File: config.mk
export PLATFORM = asap7
export DESIGN_NAME = hd44780_rx
export DESIGN_NICKNAME = d
export VERILOG_FILES = /design/src/rtl/hd44780_rx.sv
export SDC_FILE = /design/constraint.sdc
export NUM_CORES = 1
export LEC_CHECK = 0
export BUFFER_PORTS_ARGS = -buffer_cell BUFx4_ASAP7_75t_R
export CAP_MARGIN = 20
export CORE_ASPECT_RATIO = 1.4
export CORE_MARGIN = 1
export CORE_UTILIZATION = 31
export CORNER = BC
export DETAILED_ROUTE_END_ITERATION = 7
export PLACE_DENSITY_LB_ADDON = 0.3
export RECOVER_POWER = 100
export REMOVE_ABC_BUFFERS = 1
export SKIP_LAST_GASP = 1
export SYNTH_ARGS = -nofsm -noshare
export SYNTH_HDL_FRONTEND = slang
export SYNTH_SLANG_ARGS = --single-unit
File: constraint.sdc
# times in ps, capacitances in fF
create_clock -name clk -period 330 [get_ports clk]
set_clock_uncertainty 10 [all_clocks]
set_input_delay 16.5 -clock clk [delete_from_list [all_inputs] [get_ports clk]]
set_output_delay 16.5 -clock clk [all_outputs]
set_load 2 [all_outputs]
File: src/rtl/hd44780_rx.sv
`timescale 1ns/1ps
// hd44780_rx: receive side of an HD44780-style parallel bus. Samples the
// asynchronous E/RS/DB lines, assembles bytes in 8-bit or 4-bit mode, models
// the busy flag and tracks the DDRAM address, entry direction and display-on.
//
// Ports:
//   clk         sole clock, all state on rising edge
//   rst         asynchronous active-low reset
//   e           enable strobe (async); a byte/nibble is taken on its falling edge
//   rs          register select, 0 = instruction, 1 = data (async)
//   db[3:0]     data bus DB7..DB4 (async)
//   byte_valid  one-cycle pulse when a byte completes
//   byte_data   last completed byte (held between completions)
//   byte_rs     rs of last completed byte
//   busy        modelled busy flag
//   ddram_addr  DDRAM address counter
//   mode4       1 = 4-bit interface active
//   disp_on     display-on bit from last display-control instruction
//   overrun     sticky: a strobe arrived while busy
module hd44780_rx #(
  parameter int unsigned BUSY_CYCLES  = 10,
  parameter int unsigned CLEAR_CYCLES = 400
) (
  input  logic       clk,
  input  logic       rst,
  input  logic       e,
  input  logic       rs,
  input  logic [3:0] db,
  output logic       byte_valid,
  output logic [7:0] byte_data,
  output logic       byte_rs,
  output logic       busy,
  output logic [6:0] ddram_addr,
  output logic       mode4,
  output logic       disp_on,
  output logic       overrun
);

  localparam int unsigned MAX_CYC = (CLEAR_CYCLES > BUSY_CYCLES) ? CLEAR_CYCLES : BUSY_CYCLES;
  localparam int unsigned CNT_W   = $clog2(MAX_CYC + 1);

  typedef enum logic [1:0] {ST_8BIT, ST_4HI, ST_4LO} state_t;

  state_t state, state_nxt;

  logic             e_q1, e_q2, e_q3;
  logic             rs_q1, rs_q2;
  logic [3:0]       db_q1, db_q2;
  logic [3:0]       hi_nib;
  logic             hi_rs;
  logic             inc;
  logic [CNT_W-1:0] cnt;

  logic             strobe_c;
  logic             accept_c;
  logic             done_c;
  logic             hi_load_c;
  logic [7:0]       cdata_c;
  logic             crs_c;
  logic             is_clear_c;
  logic             is_home_c;

  // Two-flop synchronizers; e_q3 is the previous synchronized E for edge detect
  always_ff @(posedge clk or negedge rst) begin
    if (!rst) begin
      e_q1  <= 1'b0;
      e_q2  <= 1'b0;
      e_q3  <= 1'b0;
      rs_q1 <= 1'b0;
      rs_q2 <= 1'b0;
      db_q1 <= 4'h0;
      db_q2 <= 4'h0;
    end else begin
      e_q1  <= e;
      e_q2  <= e_q1;
      e_q3  <= e_q2;
      rs_q1 <= rs;
      rs_q2 <= rs_q1;
      db_q1 <= db;
      db_q2 <= db_q1;
    end
  end

  assign strobe_c = e_q3 & ~e_q2;
  // Strobes seen while busy are dropped entirely, nibbles included
  assign accept_c = strobe_c & ~busy;

  // State register; mode4 follows the state being entered
  always_ff @(posedge clk or negedge rst) begin
    if (!rst) begin
      state <= ST_8BIT;
      mode4 <= 1'b0;
    end else begin
      state <= state_nxt;
      mode4 <= (state_nxt != ST_8BIT);
    end
  end

  // Next-state and byte assembly
  always_comb begin
    state_nxt = state;
    done_c    = 1'b0;
    hi_load_c = 1'b0;
    cdata_c   = {db_q2, 4'h0};
    crs_c     = rs_q2;
    if (accept_c) begin
      case (state)
        ST_8BIT: begin
          done_c = 1'b1;
          if (!rs_q2 && db_q2 == 4'b0010) state_nxt = ST_4HI;
        end
        ST_4HI: begin
          hi_load_c = 1'b1;
          state_nxt = ST_4LO;
        end
        ST_4LO: begin
          done_c    = 1'b1;
          cdata_c   = {hi_nib, db_q2};
          crs_c     = hi_rs;
          state_nxt = (!hi_rs && hi_nib == 4'b0011) ? ST_8BIT : ST_4HI;
        end
        default: state_nxt = ST_8BIT;
      endcase
    end
  end

  assign is_clear_c = !crs_c && (cdata_c == 8'h01);
  assign is_home_c  = !crs_c && (cdata_c[7:1] == 7'b0000001);

  // Byte output, pending high nibble and sticky overrun
  always_ff @(posedge clk or negedge rst) begin
    if (!rst) begin
      byte_valid <= 1'b0;
      byte_data  <= 8'h00;
      byte_rs    <= 1'b0;
      hi_nib     <= 4'h0;
      hi_rs      <= 1'b0;
      overrun    <= 1'b0;
    end else begin
      byte_valid <= done_c;
      if (done_c) begin
        byte_data <= cdata_c;
        byte_rs   <= crs_c;
      end
      if (hi_load_c) begin
        hi_nib <= db_q2;
        hi_rs  <= rs_q2;
      end
      if (strobe_c && busy) overrun <= 1'b1;
    end
  end

  // Busy counter loads alongside byte_valid; busy mirrors counter != 0
  always_ff @(posedge clk or negedge rst) begin
    if (!rst) begin
      cnt  <= '0;
      busy <= 1'b0;
    end else if (done_c) begin
      cnt  <= (is_clear_c || is_home_c) ? CNT_W'(CLEAR_CYCLES) : CNT_W'(BUSY_CYCLES);
      busy <= 1'b1;
    end else if (cnt != '0) begin
      cnt  <= cnt - CNT_W'(1);
      busy <= (cnt != CNT_W'(1));
    end
  end

  // Instruction decode and data-write address stepping
  always_ff @(posedge clk or negedge rst) begin
    if (!rst) begin
      ddram_addr <= 7'h00;
      inc        <= 1'b1;
      disp_on    <= 1'b0;
    end else if (done_c) begin
      if (!crs_c) begin
        if (cdata_c[7]) begin
          ddram_addr <= cdata_c[6:0];
        end else if (is_clear_c) begin
          ddram_addr <= 7'h00;
          inc        <= 1'b1;
        end else if (is_home_c) begin
          ddram_addr <= 7'h00;
        end else if (cdata_c[7:2] == 6'b000001) begin
          inc <= cdata_c[1];
        end else if (cdata_c[7:3] == 5'b00001) begin
          disp_on <= cdata_c[2];
        end
      end else begin
        ddram_addr <= inc ? (ddram_addr + 7'd1) : (ddram_addr - 7'd1);
      end
    end
  end

endmodule

==> flow_summary.toml, run 1 <==
[run_status]
run_status = "completed"

[power_and_ir_drop]
static-leakage-power_nw = 24.31
finalPower_w = 0.0007730
ir_worst_vdd_uv = 4075
power.density_nw_per_um2 = 15970

[sta]
max_freq_ghz = 3.544
rsz0062_at_grt = "no"
final.setup.tns_ps = 0
period_needed_ps = 282.2
final.period_utilization_pct = 85.50
hold_violations = 0
tightestPinTransition_ps = 179.1
slew_headroom_pct = 44.04
drv_slew = 0
setup_viol = 0

[route]
num_vias = 2603
drc_errors = 0
routed_via_density = 5.646
final_routed_wirelength_across_all_metal_layers_um = 725
route.antenna.remaining_nets = 0
drt_first_iter_violations = 81
detail_route.wl_per_cell_um = 1.573
drt-pass1-iter-count = 2

[cts]
cts.root.buffer_cell = "BUFx4_ASAP7_75t_R"
clockBufferDepth = 2
cts.reportedPaths.clkPinSlew_ps = 20
clkSinkCount = 51
cts_resized = 0
clock_latency_of_the_later_clocked_register_in_the_worst_skew_pair_ps = 43
clock_tree_from_tritoncts = "done"
cts_buffers = 5
number_of_levels_the_h_tree_was_split_into = 2

[cells_and_area]
layout.cell_area.non_filler_um2 = 48.39
antennaDiodeCount = 0
final_nets = 375
drive_gt1_share_pct = 33.97
synthToLayoutAreaGrowth_pct = 24.82
num-fill-cells = 628

[global_routing]
grt_start_max_net_pins = 51
gr-usage-m3_pct = 11.99
grt_remaining_overflow = 0
groute.layer.m2.usage_pct = 10.99
grt-busiest-layer = "M3"
total_grt_usage_pct = 5.345
gr-usage-m4_pct = 1.220
first_global_vias = 2520
grt_pass1_wl_mm = 1.205

[synth]
ys_seq_elements = 51
synth.avg_cell_area_um2 = 0.1485
mapped_cells = 261
synth.yosys.seq_area_share_pct = 49.87
async_reset_ff_share_pct = 100.0
synth.yosys.warnings = 1
synth_cell_types = 44
synth_top_flop_cell = "DFFASRHQNx1_ASAP7_75t_R"
syn-cell-area_um2 = 38.77

[critical_path]
end_kind = "register"
critical_path.startpoint_type = "register"
worst_ep_required_time_ps = 350
cp.arrival_ps = 303
timing_worst_setup_path_type = "register to register"
worst-path-max-fanout = 22
r2r_setup_slack_ps = 48

[placement]
dp.final_hpwl_um = 530.1
io_buffers = 28
post_dp_cell_area_um2 = 45.55
gp_congestion = 0.5547

[die]
design.die.area_um2 = 174.4
start_util_pct = 31.84
rows = 48
design.portCount = 29
floorplan.die.width_um = 11.45
placeableCoreArea_um2 = 121.8
die_h_um = 15.23

[min_path]
min_path_type = "input pin to async pin"

[job]
max_cap_violations = 0
-- layout by cell type, fill, tap and decap left out, drive strengths merged --
cell and n:
BUF 64, DFFASRHQN 51, TIEHI 51, INV 48, AO21 24, AND2 16
AND4 15, NAND2 11, OA21 11, AND3 11, AOI21 10, NOR2 10
OR3 9, OA211 7, XNOR2 5, OR2 4, OAI21 3, OR4 2
NAND3 2, XOR2 2, FA 2, AO22 2, OR5 1, AND5 1
AO33 1, AO32 1, AOI211 1
-- sequential cells by signal, summed over array words and instances, names as in the netlist, 2 cells and up --
name,flops
state,2
byte_data,8
ddram_addr,7
db_q2,4
hi_nib,4
db_q1,4
cnt,9
-- timing repair --
item,CTS,global route
hold buffers,27,2
endpoints found under the hold margin,57,2
setup buffers,0,0
-- power breakdown --
group          switching, W  internal [W]  leakage [nW]  total (W)
clock network     0.0000696     0.0000705         0.761   0.000140
logic              0.000134      0.000195          17.9   0.000328
registers         0.0000547      0.000250          5.64   0.000305
-- cells by family (layout without fill, tap and decap cells) --
logic type	count (synthesis)	after routing	share of synthesized area, %
AND/OR/NAND/NOR	82	82	21.02
other	1	51	0.1128
flip-flops	51	51	49.87
AO/OA/AOI/OAI	60	60	16.32
adder cells (fa/ha/maj)	2	2	1.053
XOR/XNOR	7	7	2.896
buffers and inverters	58	112	8.725
-- path summary, 6_finish.rpt --
kind                                 endpoint  cells past startpoint      from
min in group clk                         e_q1                      5         e
worst max-delay path            ddram_addr[4]                      7      busy
worst min-delay path                      inc                      5       rst
max in group asynchronous            db_q1[1]                      5       rst
worst min register to register       db_q2[1]                      1  db_q1[1]
worst max register to register  ddram_addr[4]                      7      busy
-- per-stage QoR --
step,hold slack (ps),setup WS (ps),instances,util (%)
6_report,2.192,47.85,461,39.74
5_1_grt,2.382,36.56,461,39.74
4_1_cts,0.1093,64.56,459,39.77
3_5_place_dp,12.79,66.20,425,37.40
3_3_place_gp,12.78,75.37,425,37.40
2_1_floorplan,-19.29,80.28,301,-
-- per-layer routing --
layer	share of wire [%]	wire [um]
M6	0	0
M5	2.5	18
M2	36	264
M3	56	404
M7	0	0
M4	5.1	37
-- final cells by class --
| class | count | area (um2) | area share, % |
|---|---|---|---|
| flip-flops and latches | 51 | 19.33 | 39.95 |
| inverters | 48 | 2.289 | 4.730 |
| well taps | 96 | 2.799 | 5.785 |
| multi-input cells | 151 | 15.85 | 32.75 |
| repair buffers | 57 | 4.972 | 10.27 |
| tie cells | 51 | 2.231 | 4.610 |
| clock buffers | 7 | 0.9185 | 1.898 |
-- critical path, cell delays in order (launching register included) --
cell and delay, ps:
DFFASRHQNx1_ASAP7_75t_R 55, INVx1_ASAP7_75t_R 18, OR4x1_ASAP7_75t_R 70, INVx6_ASAP7_75t_R 17, AND2x2_ASAP7_75t_R 24, OR2x4_ASAP7_75t_R 27, OA211x2_ASAP7_75t_R 30, AOI21x1_ASAP7_75t_R 9
-- synth_stat cells, types with 7 or more instances --
master	n	share of area, %
AND4x1_ASAP7_75t_R	12	3.2
AOI21x1_ASAP7_75t_R	10	3.0
AND3x1_ASAP7_75t_R	10	2.3
INVx1_ASAP7_75t_R	43	4.9
OA21x2_ASAP7_75t_R	11	2.9
AND2x2_ASAP7_75t_R	16	3.6
OA211x2_ASAP7_75t_R	7	2.1
NAND2x1_ASAP7_75t_R	11	2.5
AO21x1_ASAP7_75t_R	20	4.5
DFFASRHQNx1_ASAP7_75t_R	51	50
NOR2x1_ASAP7_75t_R	9	2.0
Power figures use the tool's default switching activity.
==> inputs of run 2 (changes only) <==
PLACE_DENSITY_LB_ADDON = not set   (was 0.3)
==> run 2 against run 1 <==
Wire length rose by 1.9%. Global-route usage fell by 0.066 points. Die area did not move. Register-to-register slack improved by 4 ps. Clock power barely moved. Critical path type unchanged. Largest power group unchanged.
==> flow_summary.toml, run 2 (synthesized netlist as in run 1, its figures left out) <==
[sta]
setup_viol = 0
tightestPinTransition_ps = 171.4
final.period_utilization_pct = 84.23
slew_headroom_pct = 46.43
hold_violations = 0
max_freq_ghz = 3.598
rsz0062_at_grt = "no"
final.setup.tns_ps = 0
drv_slew = 0
period_needed_ps = 278.0

[die]
die_h_um = 15.23
design.portCount = 29
design.die.area_um2 = 174.4
start_util_pct = 31.84
rows = 48
floorplan.die.width_um = 11.45
placeableCoreArea_um2 = 121.8

[cts]
cts.root.buffer_cell = "BUFx4_ASAP7_75t_R"
number_of_levels_the_h_tree_was_split_into = 2
cts_resized = 0
cts.reportedPaths.clkPinSlew_ps = 20
clkSinkCount = 51
clockBufferDepth = 2
cts_buffers = 5
clock_latency_of_the_later_clocked_register_in_the_worst_skew_pair_ps = 44
clock_tree_from_tritoncts = "done"

[cells_and_area]
drive_gt1_share_pct = 33.70
largestRegisters = "cnt (9), byte_data (8), ddram_addr (7)"
largest_register_ff_count = 9
antennaDiodeCount = 0
mostFrequentLayoutCells = "DFFASRHQNx1_ASAP7_75t_R, TIEHIx1_ASAP7_75t_R, INVx1_ASAP7_75t_R"
reg_with_most_ffs = "cnt"
final_core_utilization_pct = 39.62
synthToLayoutAreaGrowth_pct = 24.45
final_nets = 374

[global_routing]
first_global_vias = 2409
grt_pass1_wl_mm = 1.190
grt_remaining_overflow = 0
grt_start_max_net_pins = 51
total_grt_usage_pct = 5.279

[critical_path]
crit_chain = "INVx1, OR4x1, INVx6, AND2x2, OR2x2, OA211x2, AOI21x1"
slowest_delay_ps = 71
timing_worst_setup_path_type = "register to register"
kind_of_cell_with_the_highest_combined_delay_on_the_critical_path = "simple AND/OR/NAND/NOR gates"
end_kind = "register"
worst-path-max-fanout = 22
cpMaxStageDelayCell = "OR4x1_ASAP7_75t_R"
critical_path.startpoint_type = "register"
timing.critical_path.buf_inv = 2
worst_ep_required_time_ps = 351
cp.arrival_ps = 299

[power_and_ir_drop]
power.density_nw_per_um2 = 15950
ir_worst_vdd_uv = 4396
static-leakage-power_nw = 24.11

[placement]
dp.final_hpwl_um = 531.7
gp_congestion = 0.5420
io_buffers = 28

[min_path]
min_path_type = "input pin to register"

[route]
drc_errors = 0
final_routed_wirelength_across_all_metal_layers_um = 739
num_vias = 2645
detail_route.wl_per_cell_um = 1.603
routed_via_density = 5.738
route.antenna.remaining_nets = 0
drt-pass1-iter-count = 4
drt_first_iter_violations = 71

[run_status]
run_status = "completed"

[job]
max_cap_violations = 0
run 2: cell count changes in the layout (fill, tap and decap cells not counted):
| cell | change |
|---|---|
| BUFx2_ASAP7_75t_R | +1 |
| BUFx8_ASAP7_75t_R | -1 |
| OR2x2_ASAP7_75t_R | +1 |
| OR2x4_ASAP7_75t_R | -1 |
| OR3x1_ASAP7_75t_R | +1 |
| OR3x2_ASAP7_75t_R | -1 |
run 2: timing repair:
action / in CTS / in global routing
endpoints found under the hold margin: 57 / 1
endpoints found under the setup margin: 0 / 0
hold buffers: 27 / 1
setup buffers: 0 / 0
run 2: metal layers:
metal	vias up	track usage, %	routed length, um	share of wire [%]
M1	1011	-	-	-
M2	1525	11.04	286	39
M3	91	11.74	399	54
M4	18	1.016	29	3.9
M5	0	1.732	23	3.1
M6	0	0	0	0
M7	-	0	0	0
run 2: cell type report:
class / instances / area [um2]
well taps: 96 / 2.799
flip-flops and latches: 51 / 19.33
inverters: 48 / 2.289
repair buffers: 56 / 4.899
clock buffers: 8 / 0.8894
tie cells: 51 / 2.231
fillers: 623 / 73.53
multi-input cells: 151 / 15.80
run 2: per-stage QoR:
stage | area [um2] | cells | hold slack [ps] | total power [W] | setup WS (ps)
final | 48.25 | 461 | 1.827 | 0.0007697 | 52.05
after global routing | 48.25 | 461 | 0.3851 | 0.0007977 | 38.75
after CTS | 48.41 | 460 | 0.1195 | 0.0007760 | 67.37
after detailed placement | 45.55 | 425 | 12.79 | 0.0006328 | 68.66
after global placement | 45.55 | 425 | 12.74 | 0.0006298 | 75.41
after floorplan | 39.89 | 301 | -19.29 | 0.0005551 | 80.28
run 2: final timing paths:
path | startpoint | to | slack, ps | cells past startpoint
worst max-delay path | busy | ddram_addr[5] | 52 | 7
worst min-delay path | db[1] | db_q1[1] | 2 | 4
worst max register to register | busy | ddram_addr[5] | 52 | 7
worst min register to register | db_q1[1] | db_q2[1] | 18 | 1
max in group asynchronous | rst | db_q1[2] | 229 | 5
min in group asynchronous | rst | inc | 2 | 5
run 2: where the power goes:
group / total (W) / internal (W) / switching (W) / leakage (nW)
Sequential: 0.000304 / 0.000250 / 0.0000543 / 5.64
Combinational: 0.000329 / 0.000194 / 0.000134 / 17.8
Clock: 0.000137 / 0.0000647 / 0.0000721 / 0.696
Total: 0.000770 / 0.000509 / 0.000261 / 24.1
run 2: worst reg2reg max path, stage by stage (launching register included):
cell and delay, ps:
DFFASRHQNx1_ASAP7_75t_R 54, INVx1_ASAP7_75t_R 17, OR4x1_ASAP7_75t_R 71, INVx6_ASAP7_75t_R 22
AND2x2_ASAP7_75t_R 25, OR2x2_ASAP7_75t_R 24, OA211x2_ASAP7_75t_R 33, AOI21x1_ASAP7_75t_R 9
==> inputs of run 3 (changes only) <==
clock period = 260 ps   (was 330 ps; I/O delays follow)
==> run 3 against run 2 <==
Sequential power grew 26%. Combinational power increased by 28%. Worst hold slack improved by 6.7 ps. Power grew 28%. Critical endpoint unchanged. Via count is 0.76% higher. Sequential share of layout area decreased by 0.62 points. Flip-flop and latch count unchanged. First-iteration DRC count rose by 7.0%. Critical path type unchanged. Non-clock buffer count rose by 9.
==> flow_summary.toml, run 3 (synthesized netlist as in run 1, its figures left out) <==
[run_status]
run_status = "completed"

[route]
detail_route.wl_per_cell_um = 1.555
final_routed_wirelength_across_all_metal_layers_um = 731
num_vias = 2665
drt_first_iter_violations = 76
routed_via_density = 5.670
route.antenna.remaining_nets = 0
drt-pass1-iter-count = 3
drc_errors = 0

[placement]
io_buffers = 28
gp_congestion = 0.5433
dp.final_hpwl_um = 549.2

[sta]
final.setup.tns_ps = 0
setup_viol = 0
slew_headroom_pct = 42.53
max_freq_ghz = 4.007
rsz0062_at_grt = "no"
drv_slew = 0
final.period_utilization_pct = 95.99
hold_violations = 0
tightestPinTransition_ps = 183.9
period_needed_ps = 249.6

[cells_and_area]
antennaDiodeCount = 0
largest_register_ff_count = 9
synthToLayoutAreaGrowth_pct = 26.40
largestRegisters = "cnt (9), byte_data (8), ddram_addr (7)"
final_nets = 383
num-fill-cells = 678
mostFrequentLayoutCells = "DFFASRHQNx1_ASAP7_75t_R, TIEHIx1_ASAP7_75t_R, INVx1_ASAP7_75t_R"
reg_with_most_ffs = "cnt"
drive_gt1_share_pct = 35.83

[cts]
cts.reportedPaths.clkPinSlew_ps = 21
clkSinkCount = 51
clock_latency_of_the_later_clocked_register_in_the_worst_skew_pair_ps = 44
cts_buffers = 5
clock_tree_from_tritoncts = "done"
number_of_levels_the_h_tree_was_split_into = 2
cts.root.buffer_cell = "BUFx4_ASAP7_75t_R"
clockBufferDepth = 2
cts_resized = 0

[critical_path]
end_kind = "register"
worst_ep_required_time_ps = 280
timing_worst_setup_path_type = "register to register"
crit-reg2reg-capture = "ddram_addr[5]"
critical_path.startpoint_type = "register"
cp.arrival_ps = 270
worst-r2r-cell-count = 7
worst-path-max-fanout = 10
timing.rr.start = "e_q2"
r2r_setup_slack_ps = 10

[min_path]
holdPathEnd = "db_q1[3]"
timing.hold.worst.start = "db[3]"
whs_path_depth = 5
min_path_type = "input pin to register"

[die]
floorplan.die.width_um = 11.45
rows = 48
placeableCoreArea_um2 = 121.8
design.portCount = 29
design.die.area_um2 = 174.4
die_h_um = 15.23
start_util_pct = 31.84

[global_routing]
grt_start_max_net_pins = 51
grt_pass1_wl_mm = 1.220
total_grt_usage_pct = 5.349
grt_remaining_overflow = 0
first_global_vias = 2581

[job]
max_cap_violations = 0

[power_and_ir_drop]
ir_worst_vdd_uv = 5422
power.density_nw_per_um2 = 20160
finalPower_w = 0.0009880
static-leakage-power_nw = 24.98
## run 3: changes by cell type in the layout (fill, tap and decap cells not counted), sizes merged
| cell | change |
|---|---|
| BUF | +8 |
| INV | +1 |
## run 3: worst max-delay path by stage
stage / start / endpoint / slack [ps] / cells after the start
global placement: inc / ddram_addr[5] / 24 / 10
detailed placement: inc / ddram_addr[5] / 20 / 10
global route: e_q2 / ddram_addr[5] / 6 / 7
floorplan: inc / ddram_addr[5] / 10 / 10
finish: e_q2 / ddram_addr[5] / 10 / 7
CTS: inc / ddram_addr[5] / 18 / 10
## run 3: worst max-delay path, cell delays in order, from the launching register on
cell	delay, ps
DFFASRHQNx1_ASAP7_75t_R	52
INVx1_ASAP7_75t_R	18
OR4x1_ASAP7_75t_R	45
INVx6_ASAP7_75t_R	14
AND2x2_ASAP7_75t_R	22
OR2x2_ASAP7_75t_R	24
OA211x2_ASAP7_75t_R	32
AOI21x1_ASAP7_75t_R	9
## run 3: final cells by class
| cell class | count | area [um2] | share of cell area [%] |
|---|---|---|---|
| tie cells | 51 | 2.231 | 4.552 |
| repair buffers | 65 | 5.628 | 11.48 |
| clock buffers | 7 | 0.9185 | 1.874 |
| well taps | 96 | 2.799 | 5.713 |
| inverters | 48 | 2.289 | 4.671 |
| flip-flops and latches | 51 | 19.33 | 39.45 |
| clock inverters | 1 | 0.07290 | 0.1488 |
| multi-input cells | 151 | 15.73 | 32.10 |
## run 3: repair_timing
action | CTS | global route
endpoints found under the hold margin | 57 | 0
setup buffers | 0 | 0
hold buffers | 30 | 0
## run 3: power by group
group / switching, W / leakage, nW / internal, W
registers: 0.0000662 / 5.64 / 0.000317
logic: 0.000173 / 18.5 / 0.000248
clock network: 0.0000922 / 0.810 / 0.0000915
total: 0.000331 / 25.0 / 0.000657
## run 3: per-layer routing
layer | vias up | routed length (um) | track usage [%]
M1 | 1029 | - | -
M6 | 0 | 0 | 0
M5 | 0 | 19 | 1.566
M7 | - | 0 | 0
M2 | 1497 | 262 | 10.52
M4 | 25 | 40 | 1.152
M3 | 114 | 407 | 12.50
## run 3: metrics by stage
step / cell area, um2 / worst slack, ps / util, % / hold WS, ps / instances
final: 49.00 / 10.43 / 40.24 / 8.557 / 470
after global routing: 49.00 / 6.273 / 40.24 / 7.302 / 470
after CTS: 49.34 / 18.26 / 40.52 / 7.613 / 470
after detailed placement: 46.16 / 19.88 / 37.91 / 9.300 / 432
after global placement: 46.16 / 24.44 / 37.91 / 9.250 / 432
after floorplan: 39.89 / 10.28 / - / -22.79 / 301
